### src/rtl/writeback_arbiter.sv
// -----------------------------------------------------------------------------
// writeback_arbiter
//
// Write-side master for the 32x32 register file (x0 hard-wired to zero, one
// write port). Merges results from the single-cycle ALU and the load/store
// unit into that single write port. The ALU normally has priority. LSU results
// wait in a small FIFO. A starvation counter forces an LSU pop when the FIFO
// has been bypassed for too long.
//
// Ports:
//   i_clk, i_reset          clock; asynchronous active-high reset
//   i_alu_valid/o_alu_ready ALU result handshake
//   i_alu_rd, i_alu_data    ALU destination register and result
//   i_lsu_valid/o_lsu_ready LSU result handshake (ready = FIFO not full)
//   i_lsu_rd, i_lsu_data    LSU destination register and result
//   o_write_en              registered register-file write enable
//   o_selectW               registered register-file write select
//   o_portW                 registered register-file write data
//   o_pending               bit i set while a buffered LSU entry targets reg i
// -----------------------------------------------------------------------------
module writeback_arbiter #(
  parameter int FIFO_DEPTH   = 2,
  parameter int STARVE_LIMIT = 4,
  parameter int DATA_WIDTH   = 32
) (
  input  logic                  i_clk,
  input  logic                  i_reset,
  input  logic                  i_alu_valid,
  output logic                  o_alu_ready,
  input  logic [4:0]            i_alu_rd,
  input  logic [DATA_WIDTH-1:0] i_alu_data,
  input  logic                  i_lsu_valid,
  output logic                  o_lsu_ready,
  input  logic [4:0]            i_lsu_rd,
  input  logic [DATA_WIDTH-1:0] i_lsu_data,
  output logic                  o_write_en,
  output logic [4:0]            o_selectW,
  output logic [DATA_WIDTH-1:0] o_portW,
  output logic [31:0]           o_pending
);

  localparam int PTR_W = (FIFO_DEPTH > 1) ? $clog2(FIFO_DEPTH) : 1;
  localparam int CNT_W = $clog2(FIFO_DEPTH + 1);
  localparam int STV_W = $clog2(STARVE_LIMIT + 1);

  localparam logic [CNT_W-1:0] DEPTH_C = CNT_W'(FIFO_DEPTH);
  localparam logic [STV_W-1:0] LIMIT_C = STV_W'(STARVE_LIMIT);

  // FIFO storage and bookkeeping
  logic [4:0]            fifo_rd_q   [FIFO_DEPTH];
  logic [4:0]            fifo_rd_d   [FIFO_DEPTH];
  logic [DATA_WIDTH-1:0] fifo_data_q [FIFO_DEPTH];
  logic [DATA_WIDTH-1:0] fifo_data_d [FIFO_DEPTH];
  logic [FIFO_DEPTH-1:0] fifo_vld_q, fifo_vld_d;
  logic [PTR_W-1:0]      wr_ptr_q, wr_ptr_d;
  logic [PTR_W-1:0]      rd_ptr_q, rd_ptr_d;
  logic [CNT_W-1:0]      count_q, count_d;

  // Starvation control
  logic [STV_W-1:0]      starve_q, starve_d;
  logic                  force_lsu_q, force_lsu_d;

  // Registered write port
  logic                  write_en_q, write_en_d;
  logic [4:0]            select_q, select_d;
  logic [DATA_WIDTH-1:0] port_q, port_d;

  // Combinational control
  logic                  fifo_ne_s;
  logic                  lsu_push_s;
  logic                  alu_fire_s;
  logic                  pop_s;
  logic                  take_alu_s;
  logic [31:0]           pending_s;

  // Handshake readiness and fire conditions, all from registered state only
  always_comb begin
    fifo_ne_s   = (count_q != {CNT_W{1'b0}});
    o_lsu_ready = (count_q < DEPTH_C);
    o_alu_ready = ~force_lsu_q;
    lsu_push_s  = i_lsu_valid & o_lsu_ready;
    alu_fire_s  = i_alu_valid & ~force_lsu_q;
  end

  // Priority arbitration: forced LSU, then ALU, then any buffered LSU result
  always_comb begin
    pop_s      = 1'b0;
    take_alu_s = 1'b0;
    if (force_lsu_q && fifo_ne_s) begin
      pop_s = 1'b1;
    end else if (alu_fire_s) begin
      take_alu_s = 1'b1;
    end else if (fifo_ne_s) begin
      pop_s = 1'b1;
    end else begin
      pop_s      = 1'b0;
      take_alu_s = 1'b0;
    end
  end

  // FIFO next state; push and pop may both happen in one cycle
  always_comb begin
    fifo_rd_d   = fifo_rd_q;
    fifo_data_d = fifo_data_q;
    fifo_vld_d  = fifo_vld_q;
    wr_ptr_d    = wr_ptr_q;
    rd_ptr_d    = rd_ptr_q;
    count_d     = count_q;

    // Clear the head first so a push into the same slot (only possible when
    // the FIFO is not full, i.e. a different slot) is never masked.
    if (pop_s) begin
      fifo_vld_d[rd_ptr_q] = 1'b0;
      rd_ptr_d             = rd_ptr_q + PTR_W'(1);
    end else begin
      rd_ptr_d = rd_ptr_q;
    end

    if (lsu_push_s) begin
      fifo_rd_d[wr_ptr_q]   = i_lsu_rd;
      fifo_data_d[wr_ptr_q] = i_lsu_data;
      fifo_vld_d[wr_ptr_q]  = 1'b1;
      wr_ptr_d              = wr_ptr_q + PTR_W'(1);
    end else begin
      wr_ptr_d = wr_ptr_q;
    end

    case ({lsu_push_s, pop_s})
      2'b10:   count_d = count_q + CNT_W'(1);
      2'b01:   count_d = count_q - CNT_W'(1);
      default: count_d = count_q;
    endcase
  end

  // Starvation counter: counts cycles a non-empty FIFO is bypassed. Force is
  // raised on the same edge the counter reaches the limit, so the ALU sees
  // ready low in the very next cycle.
  always_comb begin
    starve_d    = starve_q;
    force_lsu_d = force_lsu_q;
    if (pop_s) begin
      starve_d    = {STV_W{1'b0}};
      force_lsu_d = 1'b0;
    end else if (!fifo_ne_s) begin
      starve_d    = {STV_W{1'b0}};
      force_lsu_d = 1'b0;
    end else if (starve_q != LIMIT_C) begin
      starve_d    = starve_q + STV_W'(1);
      force_lsu_d = force_lsu_q | (starve_q + STV_W'(1) == LIMIT_C);
    end else begin
      starve_d    = starve_q;
      force_lsu_d = 1'b1;
    end
  end

  // Output stage next state; select/data hold when idle, x0 never writes
  always_comb begin
    write_en_d = 1'b0;
    select_d   = select_q;
    port_d     = port_q;
    if (pop_s) begin
      write_en_d = (fifo_rd_q[rd_ptr_q] != 5'd0);
      select_d   = fifo_rd_q[rd_ptr_q];
      port_d     = fifo_data_q[rd_ptr_q];
    end else if (take_alu_s) begin
      write_en_d = (i_alu_rd != 5'd0);
      select_d   = i_alu_rd;
      port_d     = i_alu_data;
    end else begin
      write_en_d = 1'b0;
      select_d   = select_q;
      port_d     = port_q;
    end
  end

  // Pending-destination bitmap over valid FIFO entries, x0 masked
  always_comb begin
    pending_s = 32'd0;
    for (int i = 0; i < FIFO_DEPTH; i++) begin
      pending_s[fifo_rd_q[i]] = pending_s[fifo_rd_q[i]] |
                                (fifo_vld_q[i] & (fifo_rd_q[i] != 5'd0));
    end
    pending_s[0] = 1'b0;
    o_pending    = pending_s;
  end

  // State registers; reset discards any buffered or staged results
  always_ff @(posedge i_clk or posedge i_reset) begin
    if (i_reset) begin
      for (int i = 0; i < FIFO_DEPTH; i++) begin
        fifo_rd_q[i]   <= 5'd0;
        fifo_data_q[i] <= {DATA_WIDTH{1'b0}};
      end
      fifo_vld_q  <= {FIFO_DEPTH{1'b0}};
      wr_ptr_q    <= {PTR_W{1'b0}};
      rd_ptr_q    <= {PTR_W{1'b0}};
      count_q     <= {CNT_W{1'b0}};
      starve_q    <= {STV_W{1'b0}};
      force_lsu_q <= 1'b0;
      write_en_q  <= 1'b0;
      select_q    <= 5'd0;
      port_q      <= {DATA_WIDTH{1'b0}};
    end else begin
      fifo_rd_q   <= fifo_rd_d;
      fifo_data_q <= fifo_data_d;
      fifo_vld_q  <= fifo_vld_d;
      wr_ptr_q    <= wr_ptr_d;
      rd_ptr_q    <= rd_ptr_d;
      count_q     <= count_d;
      starve_q    <= starve_d;
      force_lsu_q <= force_lsu_d;
      write_en_q  <= write_en_d;
      select_q    <= select_d;
      port_q      <= port_d;
    end
  end

  // Registered write port drives the register file directly
  always_comb begin
    o_write_en = write_en_q;
    o_selectW  = select_q;
    o_portW    = port_q;
  end

endmodule

### config.mk
export PLATFORM = ihp-sg13g2
export DESIGN_NAME = writeback_arbiter
export DESIGN_NICKNAME = d
export VERILOG_FILES = /design/src/rtl/writeback_arbiter.sv
export SDC_FILE = /design/constraint.sdc
export NUM_CORES = 1
export LEC_CHECK = 0
export ABC_AREA = 1
export BUFFER_PORTS_ARGS = -buffer_cell sg13g2_buf_2
export CAP_MARGIN = 20
export CORE_AREA = 18 18 194 197
export CTS_CLUSTER_SIZE = 4
export DETAILED_ROUTE_END_ITERATION = 16
export DIE_AREA = 0 0 212 215
export SLEW_MARGIN = 10
export SYNTH_ARGS = -nofsm -noshare
export SYNTH_HDL_FRONTEND = slang
export SYNTH_SLANG_ARGS = --single-unit
export TNS_END_PERCENT = 30
### constraint.sdc
create_clock -name i_clk -period 5.1 [get_ports i_clk]
set_input_delay 1.02 -clock i_clk [delete_from_list [all_inputs] [get_ports i_clk]]
set_output_delay 1.02 -clock i_clk [all_outputs]
set_load 0.02 [all_outputs]
### After elaboration in Yosys (flattened, before gate mapping)

Memories as Yosys holds them, arrays and structs flattened.
Index checks and enable logic that the tools add are counted.
W data, S select, Z words.

* add/subtract/negate cells: 5
* $lt $le $gt $ge: 12
* equality and inequality tests: 5
* mux-type cells: 44
* bitwise logic cells: 14
* reductions and logical operators: 13

Operators by type and width (number)
* $mux W32: 6
* $bwmux W64: 1
* $and A32 B32 Y32: 1
* $bwmux W32: 1
* $demux W32 S1: 1
* $mux W5: 6
* $reduce_bool A5 Y1: 4
* $mux W1: 16
* $lt A5 B6 Y1 const B: 2
* $bwmux W10: 1
* $demux W1 S5: 2
* $ge A5 B1 Y1 const B: 2
* $mux W3: 3
* $logic_and A1 B1 Y1: 6
* $reduce_bool A2 Y1: 3
* $bmux W1 S5: 1
* $demux W5 S1: 1
* $and A1 B1 Y1: 4
* $ge A2 B2 Y1 const B: 2
* $lt A1 B2 Y1 const B: 2
* $mux W2: 2
* $not A1 Y2: 2
* $pmux W2 S2: 1
* $add A3 B1 Y3 const B: 1
* other kinds (17): 22

* register bits after elaboration: 122
* memory bits (read-only): 32
* input port bits: 78
* output and inout port bits: 72
* word-level logic and storage cells: 107
* memories: 1

Memory list
* (name not given): words 32, width 1, rd ports 1, clocked after memory_dff 0, write ports 0, line 180 `pending_s[fifo_rd_q[i]] = pending_s[fifo_rd_q[i]] |`

### Longest topological paths before layout

Gate-level depths: netlist of run 1.

* depth in word-level cells: 9
* gate-level depth with buffers: 14

### Worst setup path after synthesis of run 1

No wires, ideal clock.

* kind: register to output
* start: reg fifo_rd_q[0] (netlist bit)
* end: out o_pending[20]
* data arrival time: 1129 ps
* data required time: 4080 ps
* setup slack: 2951 ps
* stages on the path, launching flop included: 14
* buffers on the path: 3
* cell sequence: dfrbpq_1 -> buf_8 -> nor2_2 -> inv_4 -> nor2_2 -> nor2_1 -> nor2_2 -> nand2_2 -> nor2_2 -> nand3_1 -> buf_8 -> buf_16 -> nor3_2 -> nor2b_1

* cells in the longest elaborated chain, start to end: 5
* elaborated cells on any way between the ends: 11

Ends and longest elaborated chain
* start: declaration: line 50 `logic [4:0] fifo_rd_q [FIFO_DEPTH];`
* start signal: assignment: line 204 `fifo_rd_q <= fifo_rd_d;`
* $lt A5 B6 Y1 (implied by the code) or $ge A5 B1 Y1 (tied branches): line 180
* $logic_and A1 B1 Y1 (implied by the code): line 180
* $mux W1 (implied by the code): line 180
* $demux W1 S5: line 180
* $bwmux W32 (*): line 180
* end: declaration: line 39 `output logic [31:0] o_pending`

Mark *: on every way between the ends. The rest lies on a longest branch, timed or not. The select of a mux whose other input is x is not followed.

### Worst setup path in the final report of run 1

* start: reg fifo_rd_q[6] (netlist bit)
* end: out o_pending[24]

* cells in the longest elaborated chain, start to end: 9
* elaborated cells on any way between the ends: 15

Ends and longest elaborated chain (line)
* $lt A5 B6 Y1 (implied by the code) or $ge A5 B1 Y1 (tied branches): 180
* $logic_and A1 B1 Y1 (implied by the code): 180
* $mux W1 (implied by the code): 180
* $demux W1 S5: 180
* $and A32 B32 Y32 (no source line) (*)
* $bmux W1 S5: 180
* $mux W1 (implied by the code): 180
* $or A1 B1 Y1: 180
* $bwmux W32 (*): 180

Marked as above.

==> results of run 1 <==
through the flow:
stage	hold WS [ps]	instance area, sq um
4_1_cts	275	15000
5_1_grt	299	15000
2_1_floorplan	249	12400
3_5_place_dp	265	13500
6_report	275	15000
3_3_place_gp	266	13500
flip-flops by register name, indices dropped and copies added, names as in the netlist:
| signal | flops |
|---|---|
| fifo_vld_q | 2 |
| fifo_rd_q | 10 |
| rd_ptr_q | 1 |
| o_selectW | 5 |
| count_q | 2 |
| force_lsu_q | 1 |
| wr_ptr_q | 1 |
| o_write_en | 1 |
| o_portW | 32 |
| fifo_data_q | 64 |
| starve_q | 3 |
logic make-up (layout without fill, tap and decap cells):
group,count (synthesis),after routing,share of synthesized area (%)
buf+inv,152,376,11.1
compound gates,187,187,14.6
flops,122,122,48.1
other cells,1,1,0.0584
simple gates,364,364,25.6
xor+xnor,4,4,0.468
cell type report:
| type | instances | area, sq um |
|---|---|---|
| multi-input combinational | 555 | 5060 |
| tie | 1 | 7.26 |
| timing repair buffer | 226 | 1910 |
| fill | 1894 | 16200 |
| clock buffer | 49 | 1500 |
| clock inverter | 6 | 32.7 |
| sequential | 122 | 5980 |
| inverter | 95 | 552 |
routing by layer:
metal   vias to the layer above  global-route usage (%)  part of all wire [%]
Metal1                     3259                       -                     -
Metal2                     2905                    19.2                    50
Metal3                       77                    13.9                    48
Metal4                        0                       0                   1.3
Metal5                        -                       0                     0
power groups by stage:
stage	clock network [mW]	registers [mW]	logic (mW)
floorplan	0	2.12	0.921
global placement	0	2.10	1.21
detailed placement	0	2.10	1.22
CTS	1.31	2.10	1.23
global route	1.36	2.13	1.37
finish	1.30	2.10	1.23
final timing paths:
check / startpoint / to / slack [ps] / cells past startpoint
max: fifo_rd_q[6]$_DFFE_PP0P_ / o_pending[24] / 1690 / 16
min: starve_q[0]$_DFFE_PP0P_ / starve_q[0]$_DFFE_PP0P_ / 270 / 1
max reg2reg: force_lsu_q$_DFF_PP0_ / o_portW[17]$_DFFE_PP0P_ / 2960 / 11
min reg2reg: starve_q[0]$_DFFE_PP0P_ / starve_q[0]$_DFFE_PP0P_ / 270 / 1
max in group asynchronous: i_reset / fifo_data_q[57]$_DFFE_PP0P_ / 2980 / 7
min in group asynchronous: i_reset / fifo_data_q[40]$_DFFE_PP0P_ / 1010 / 2
layout by cell type, fill, tap and decap left out:
cell	synthesis	layout
nand3_1	15	15
inv_4	4	4
nor3_1	12	12
nand2_1	188	188
o21ai_1	89	89
nor2b_1	31	31
nor2_2	8	8
nor2_1	58	58
buf_1	28	78
buf_16	3	16
tielo	1	1
a22oi_1	64	64
buf_2	3	148
or4_1	1	1
nand4_1	1	1
a21oi_1	33	33
inv_1	84	90
dfrbpq_1	122	122
nand2b_1	3	3
buf_8	14	33
inv_2	7	7
nor3_2	40	40
nand2_2	6	6
xnor2_1	4	4
nand3b_1	1	1
a221oi_1	1	1
==> run_results.csv, run 1 <==
group,metric,value,unit
clock_network,cts.sinks,122,
floorplanning,core_region_area,0.0312,sq mm
sta,fmax,293,MHz
floorplanning,tapCellCount,0,
clock_network,htree_levels,5,
global_route,grt_pass1_vias,6542,
worst_setup_path,crit_family,"buffers and inverters",
routing,drtPass1Iterations,4,
power,seqPwrFrac,45.4,%
power,leakage,1100,nW
power,p_clk_share,28.1,%
synthesis,synth_top_area_share,48.1,%
worst_setup_path,path_cells,"buf_1 -> inv_2 -> nand3_1 -> inv_4 -> nand2_1 -> nor2_1 -> nor2_1 -> nand2_1 -> nor2_1 -> nand2_2 -> buf_1 -> buf_1 -> buf_1 -> nor3_2 -> nor2b_1 -> buf_2",
sta,finalMaxSlewViolations,0,
place,dp_hpwl,21.6,mm
floorplanning,ioPinCount,150,
routing,viasPerCell,5.92,
run_status,violations,"fanout limit",
power,combinationalPowerShare,26.5,%
worst_setup_path,crit_required,4080,ps
clock_network,clk_path_buf_depth,3,
worst_setup_path,critPathLaunchType,"flip-flop",
synthesis,synth_largest_area_cell,"dfrbpq_1",
worst_setup_path,cp_slowest_stage_delay,260,ps
power,powerDensity,308,mW/mm^2
synthesis,synth_commonest_cells,"188 x nand2_1, 122 x dfrbpq_1, 89 x o21ai_1",
sta,post-route-period-util,66.9,%
place,place_ws,2060,ps
global_route,grt_first_pass_wirelength,42.7,mm
worst_setup_path,critPathKind,"reg -> out",
place,port_buffers,148,
sta,hold_violations,0,
cells_and_area,area_delta_synth_final,21.1,%
power,power.internal,3.27,mW
floorplanning,start_util,39.8,%
cells_and_area,drive_gt1_share,24.9,%
floorplanning,rows,47,
synthesis,yosysMostFrequentCell,"nand2_1",
synthesis,ys_seq_area_share,48.1,%
cells_and_area,finalNetCount,1128,
worst_setup_path,slowest_stage,"buf_1",
synthesis,syn_area_per_cell,15.0,sq um
clock_network,clk_pin_slew_worst_paths,20,ps
global_route,grtUsageTotal,8.15,%
clock_network,post_cts.repair.setup_buffers,0,
routing,post-route-drc-count,0,
clock_network,cts_tree,"built",
cells_and_area,finalCoreUtilization,48.2,%
worst_setup_path,cp_common_cell,"buf_1",
power,switching_share,29.3,%
routing,wl_metal3,13.4,mm
clock_network,postCtsHoldBufs,0,
routing,ant_nets,0,
synthesis,synth_nets,908,
synthesis,yosys_warnings,1,
floorplanning,die-width,212,um
run_status,status,"finished, violations left",
sta,setup_tns,0,ps
clock_network,cts_resized,0,
synthesis,syn_inst,830,
floorplanning,die-area,0.0456,sq mm
sta,setup_viol,0,
place,routabilityCongestion,0.543,
worst_setup_path,critPathArrivalTime,2390,ps
cells_and_area,antennaDiodeCount,0,
job,max-cap-violations,0,
synthesis,synth_cell_type_count,27,
global_route,grt_antenna_before_repair,0,
routing,drtIter0Drc,293,
sta,min_period,3410,ps
synthesis,synth.cell_area,0.0124,sq mm
hold_path,hp-class,"reg -> reg",
cells_and_area,finalNonFillerCells,1054,
place,dp.cells,999,
routing,vias,6241,
floorplanning,die_h,215,um
synthesis,yosys-top-cells-area,"dfrbpq_1 48%, nand2_1 11%, o21ai_1 6.5%",
clock_network,numCtsBuffers,49,
power,p_sw,1.36,mW
clock_network,clock_latency,370,ps
sta,maxSlewHeadroom,82.6,%
synthesis,ys_ff_latch,122,
worst_setup_path,path_max_fanout,8,
global_route,grt.overflow.total,0,
power,power.total,4.62,mW
worst_setup_path,cp-end-kind,"output port",
power,peakVddDrop,0.0105,V
sta,max_slew.worst_pin.slew,436,ps
global_route,grt_start_max_net_pins,17,
sta,worst_slack,1690,ps
worst_setup_path,crit_buf_inv,7,
routing,routedLengthmetal2,14.0,mm
sta,rsz0062_at_grt,"no",
sta,skew,5.84,ps
routing,wire_per_inst,26.3,um
clock_network,cts-root-buf,"buf_8",
routing,wirelength,27.7,mm
sta,drv_fanout,1,
routing,metal4WireLength,355,um
synthesis,synth_flop_cell,"dfrbpq_1",
Note: power is estimated with default switching activity, not from simulation.
==> run 2, diff against run 1 <==
Clock period 5.1 ns to 3.2 ns, I/O delays scaled along.
==> run_results.csv, run 2 (synthesis results as in run 1) <==
group,metric,value,unit
clock_network,cts.sinks,122,
floorplanning,die-area,0.0456,sq mm
worst_setup_path,path_max_fanout,8,
cells_and_area,regArea,0.00598,sq mm
worst_setup_path,critPathArrivalTime,2200,ps
place,routabilityCongestion,0.548,
global_route,grtUsageTotal,8.26,%
hold_path,min_path_cells,1,
worst_setup_path,critPathLaunchType,"flip-flop",
worst_setup_path,slowest_stage,"nand3_1",
cells_and_area,area_delta_synth_final,21.3,%
cells_and_area,largest_register_ff_count,64,
sta,rsz0062_at_grt,"no",
cells_and_area,finalNetCount,1129,
power,leakage,1100,nW
job,max-cap-violations,0,
sta,post-route-period-util,88.7,%
routing,post-route-drc-count,0,
worst_setup_path,cp_slowest_stage_delay,380,ps
routing,drtPass1Iterations,4,
worst_setup_path,cp-end-kind,"output port",
floorplanning,die-width,212,um
worst_setup_path,crit_required,2560,ps
global_route,grt.overflow.total,0,
sta,drv_fanout,1,
power,power.internal,5.21,mW
sta,setup_viol,0,
global_route,grt_pass1_vias,6590,
power,peakVddDrop,0.00609,V
cells_and_area,multiInputGateArea,0.00506,sq mm
place,place_ws,759,ps
routing,vias,6246,
power,power.total,7.39,mW
sta,maxSlewHeadroom,81.1,%
clock_network,post_cts.repair.setup_buffers,0,
floorplanning,rows,47,
clock_network,clk_pin_slew_worst_paths,20,ps
hold_path,hp-class,"reg -> reg",
clock_network,htree_levels,5,
power,switching_share,29.4,%
global_route,grt_start_max_net_pins,17,
place,dp.cells,1000,
sta,max_slew.worst_pin.slew,474,ps
floorplanning,tapCellCount,0,
sta,setup_tns,0,ps
worst_setup_path,critPathKind,"reg -> out",
clock_network,numCtsBuffers,49,
routing,drtIter0Drc,340,
floorplanning,start_util,39.8,%
sta,worst_slack,362,ps
sta,finalMaxSlewViolations,0,
clock_network,clk_path_buf_depth,3,
global_route,grt_first_pass_wirelength,43.4,mm
worst_setup_path,r2r_cells,10,
power,p_sw,2.17,mW
cells_and_area,finalNonFillerCells,1055,
power,combinationalPowerShare,26.6,%
cells_and_area,final_cell_mix,"188 x nand2_1, 153 x buf_2, 122 x dfrbpq_1, 90 x inv_1, 89 x o21ai_1",
global_route,grt_antenna_before_repair,0,
routing,wirelength,28.2,mm
routing,viasPerCell,5.92,
power,seqPwrFrac,45.3,%
sta,skew,20.0,ps
cells_and_area,antennaDiodeCount,0,
hold_path,min_from,"starve_q[0]$_DFFE_PP0P_",
clock_network,cts_resized,0,
floorplanning,die_h,215,um
power,p_clk_share,28.2,%
run_status,status,"finished, violations left",
cells_and_area,fill_cells,1870,
worst_setup_path,crit_start,"fifo_rd_q[0]$_DFFE_PP0P_",
power,powerDensity,490,mW/mm^2
routing,ant_nets,0,
cells_and_area,top_register,"fifo_data_q",
clock_network,cts-root-buf,"buf_8",
place,port_buffers,148,
clock_network,postCtsHoldBufs,0,
routing,wire_per_inst,26.7,um
worst_setup_path,r2r-start,"force_lsu_q$_DFF_PP0_",
sta,fmax,352,MHz
place,dp_hpwl,21.7,mm
floorplanning,core_region_area,0.0312,sq mm
sta,min_period,2840,ps
cells_and_area,drive_gt1_share,25.4,%
run_status,violations,"fanout limit",
clock_network,clock_latency,370,ps
worst_setup_path,path_cells,"nor2_2 -> buf_1 -> nand2_1 -> nor2_1 -> nor2_1 -> nand2_2 -> nor2_2 -> nand3_1 -> buf_1 -> nor3_2 -> nor2b_1 -> buf_2",
clock_network,cts_tree,"built",
cells_and_area,final_common_cell,"nand2_1",
floorplanning,ioPinCount,150,
sta,hold_violations,0,
-- run 2: cell count changes in the layout (fill, tap and decap cells not counted) --
| cell | change |
|---|---|
| buf_4 | +1 |
| buf_2 | +5 |
| buf_1 | -5 |
-- run 2: path summary, 6_finish.rpt --
| kind | end | slack, ps |
|---|---|---|
| setup / recovery | o_pending[6] | 360 |
| hold / removal | starve_q[0]$_DFFE_PP0P_ | 270 |
| setup reg to reg | o_portW[15]$_DFFE_PP0P_ | 1250 |
| hold reg to reg | starve_q[0]$_DFFE_PP0P_ | 270 |
| max in group asynchronous | o_portW[29]$_DFFE_PP0P_ | 1850 |
| min in group asynchronous | o_portW[4]$_DFFE_PP0P_ | 630 |
-- run 2: routing by layer --
| metal | routed length (um) | global-route usage, % |
|---|---|---|
| Metal2 | 14000 | 19.4 |
| Metal3 | 13600 | 14.2 |
| Metal4 | 554 | 0.0395 |
| Metal5 | 5 | 0 |
-- run 2: per-stage QoR --
stage / hold slack [ps] / instance area [sq um] / util, %
final: 272 / 15100 / 48.3
after global routing: 299 / 15100 / 48.3
after CTS: 275 / 15100 / 48.3
after detailed placement: 268 / 13500 / 43.3
after global placement: 268 / 13500 / 43.3
after floorplan: 249 / 12400 / -
-- run 2: power by group through the flow --
stage	logic [mW]	clock network [mW]	registers, mW
after floorplan	1.47	0	3.38
after global placement	1.92	0	3.36
after detailed placement	1.96	0	3.35
after CTS	1.97	2.10	3.34
after global routing	2.18	2.18	3.40
final	1.96	2.08	3.34
-- run 2: layout make-up --
cell class	instances	area share, %
Sequential cell	122	39.7
Inverter	95	3.66
Clock buffer	49	9.99
Timing Repair Buffer	227	12.8
Tie cell	1	0.0482
Multi-Input combinational cell	555	33.6
Clock inverter	6	0.217
-- run 2: critical path: cells and delay by family, from the launching register on --
family	cells	cell delay, ps
AND/OR/NAND/NOR	9	1070
buffers and inverters	3	520
flip-flops	1	260
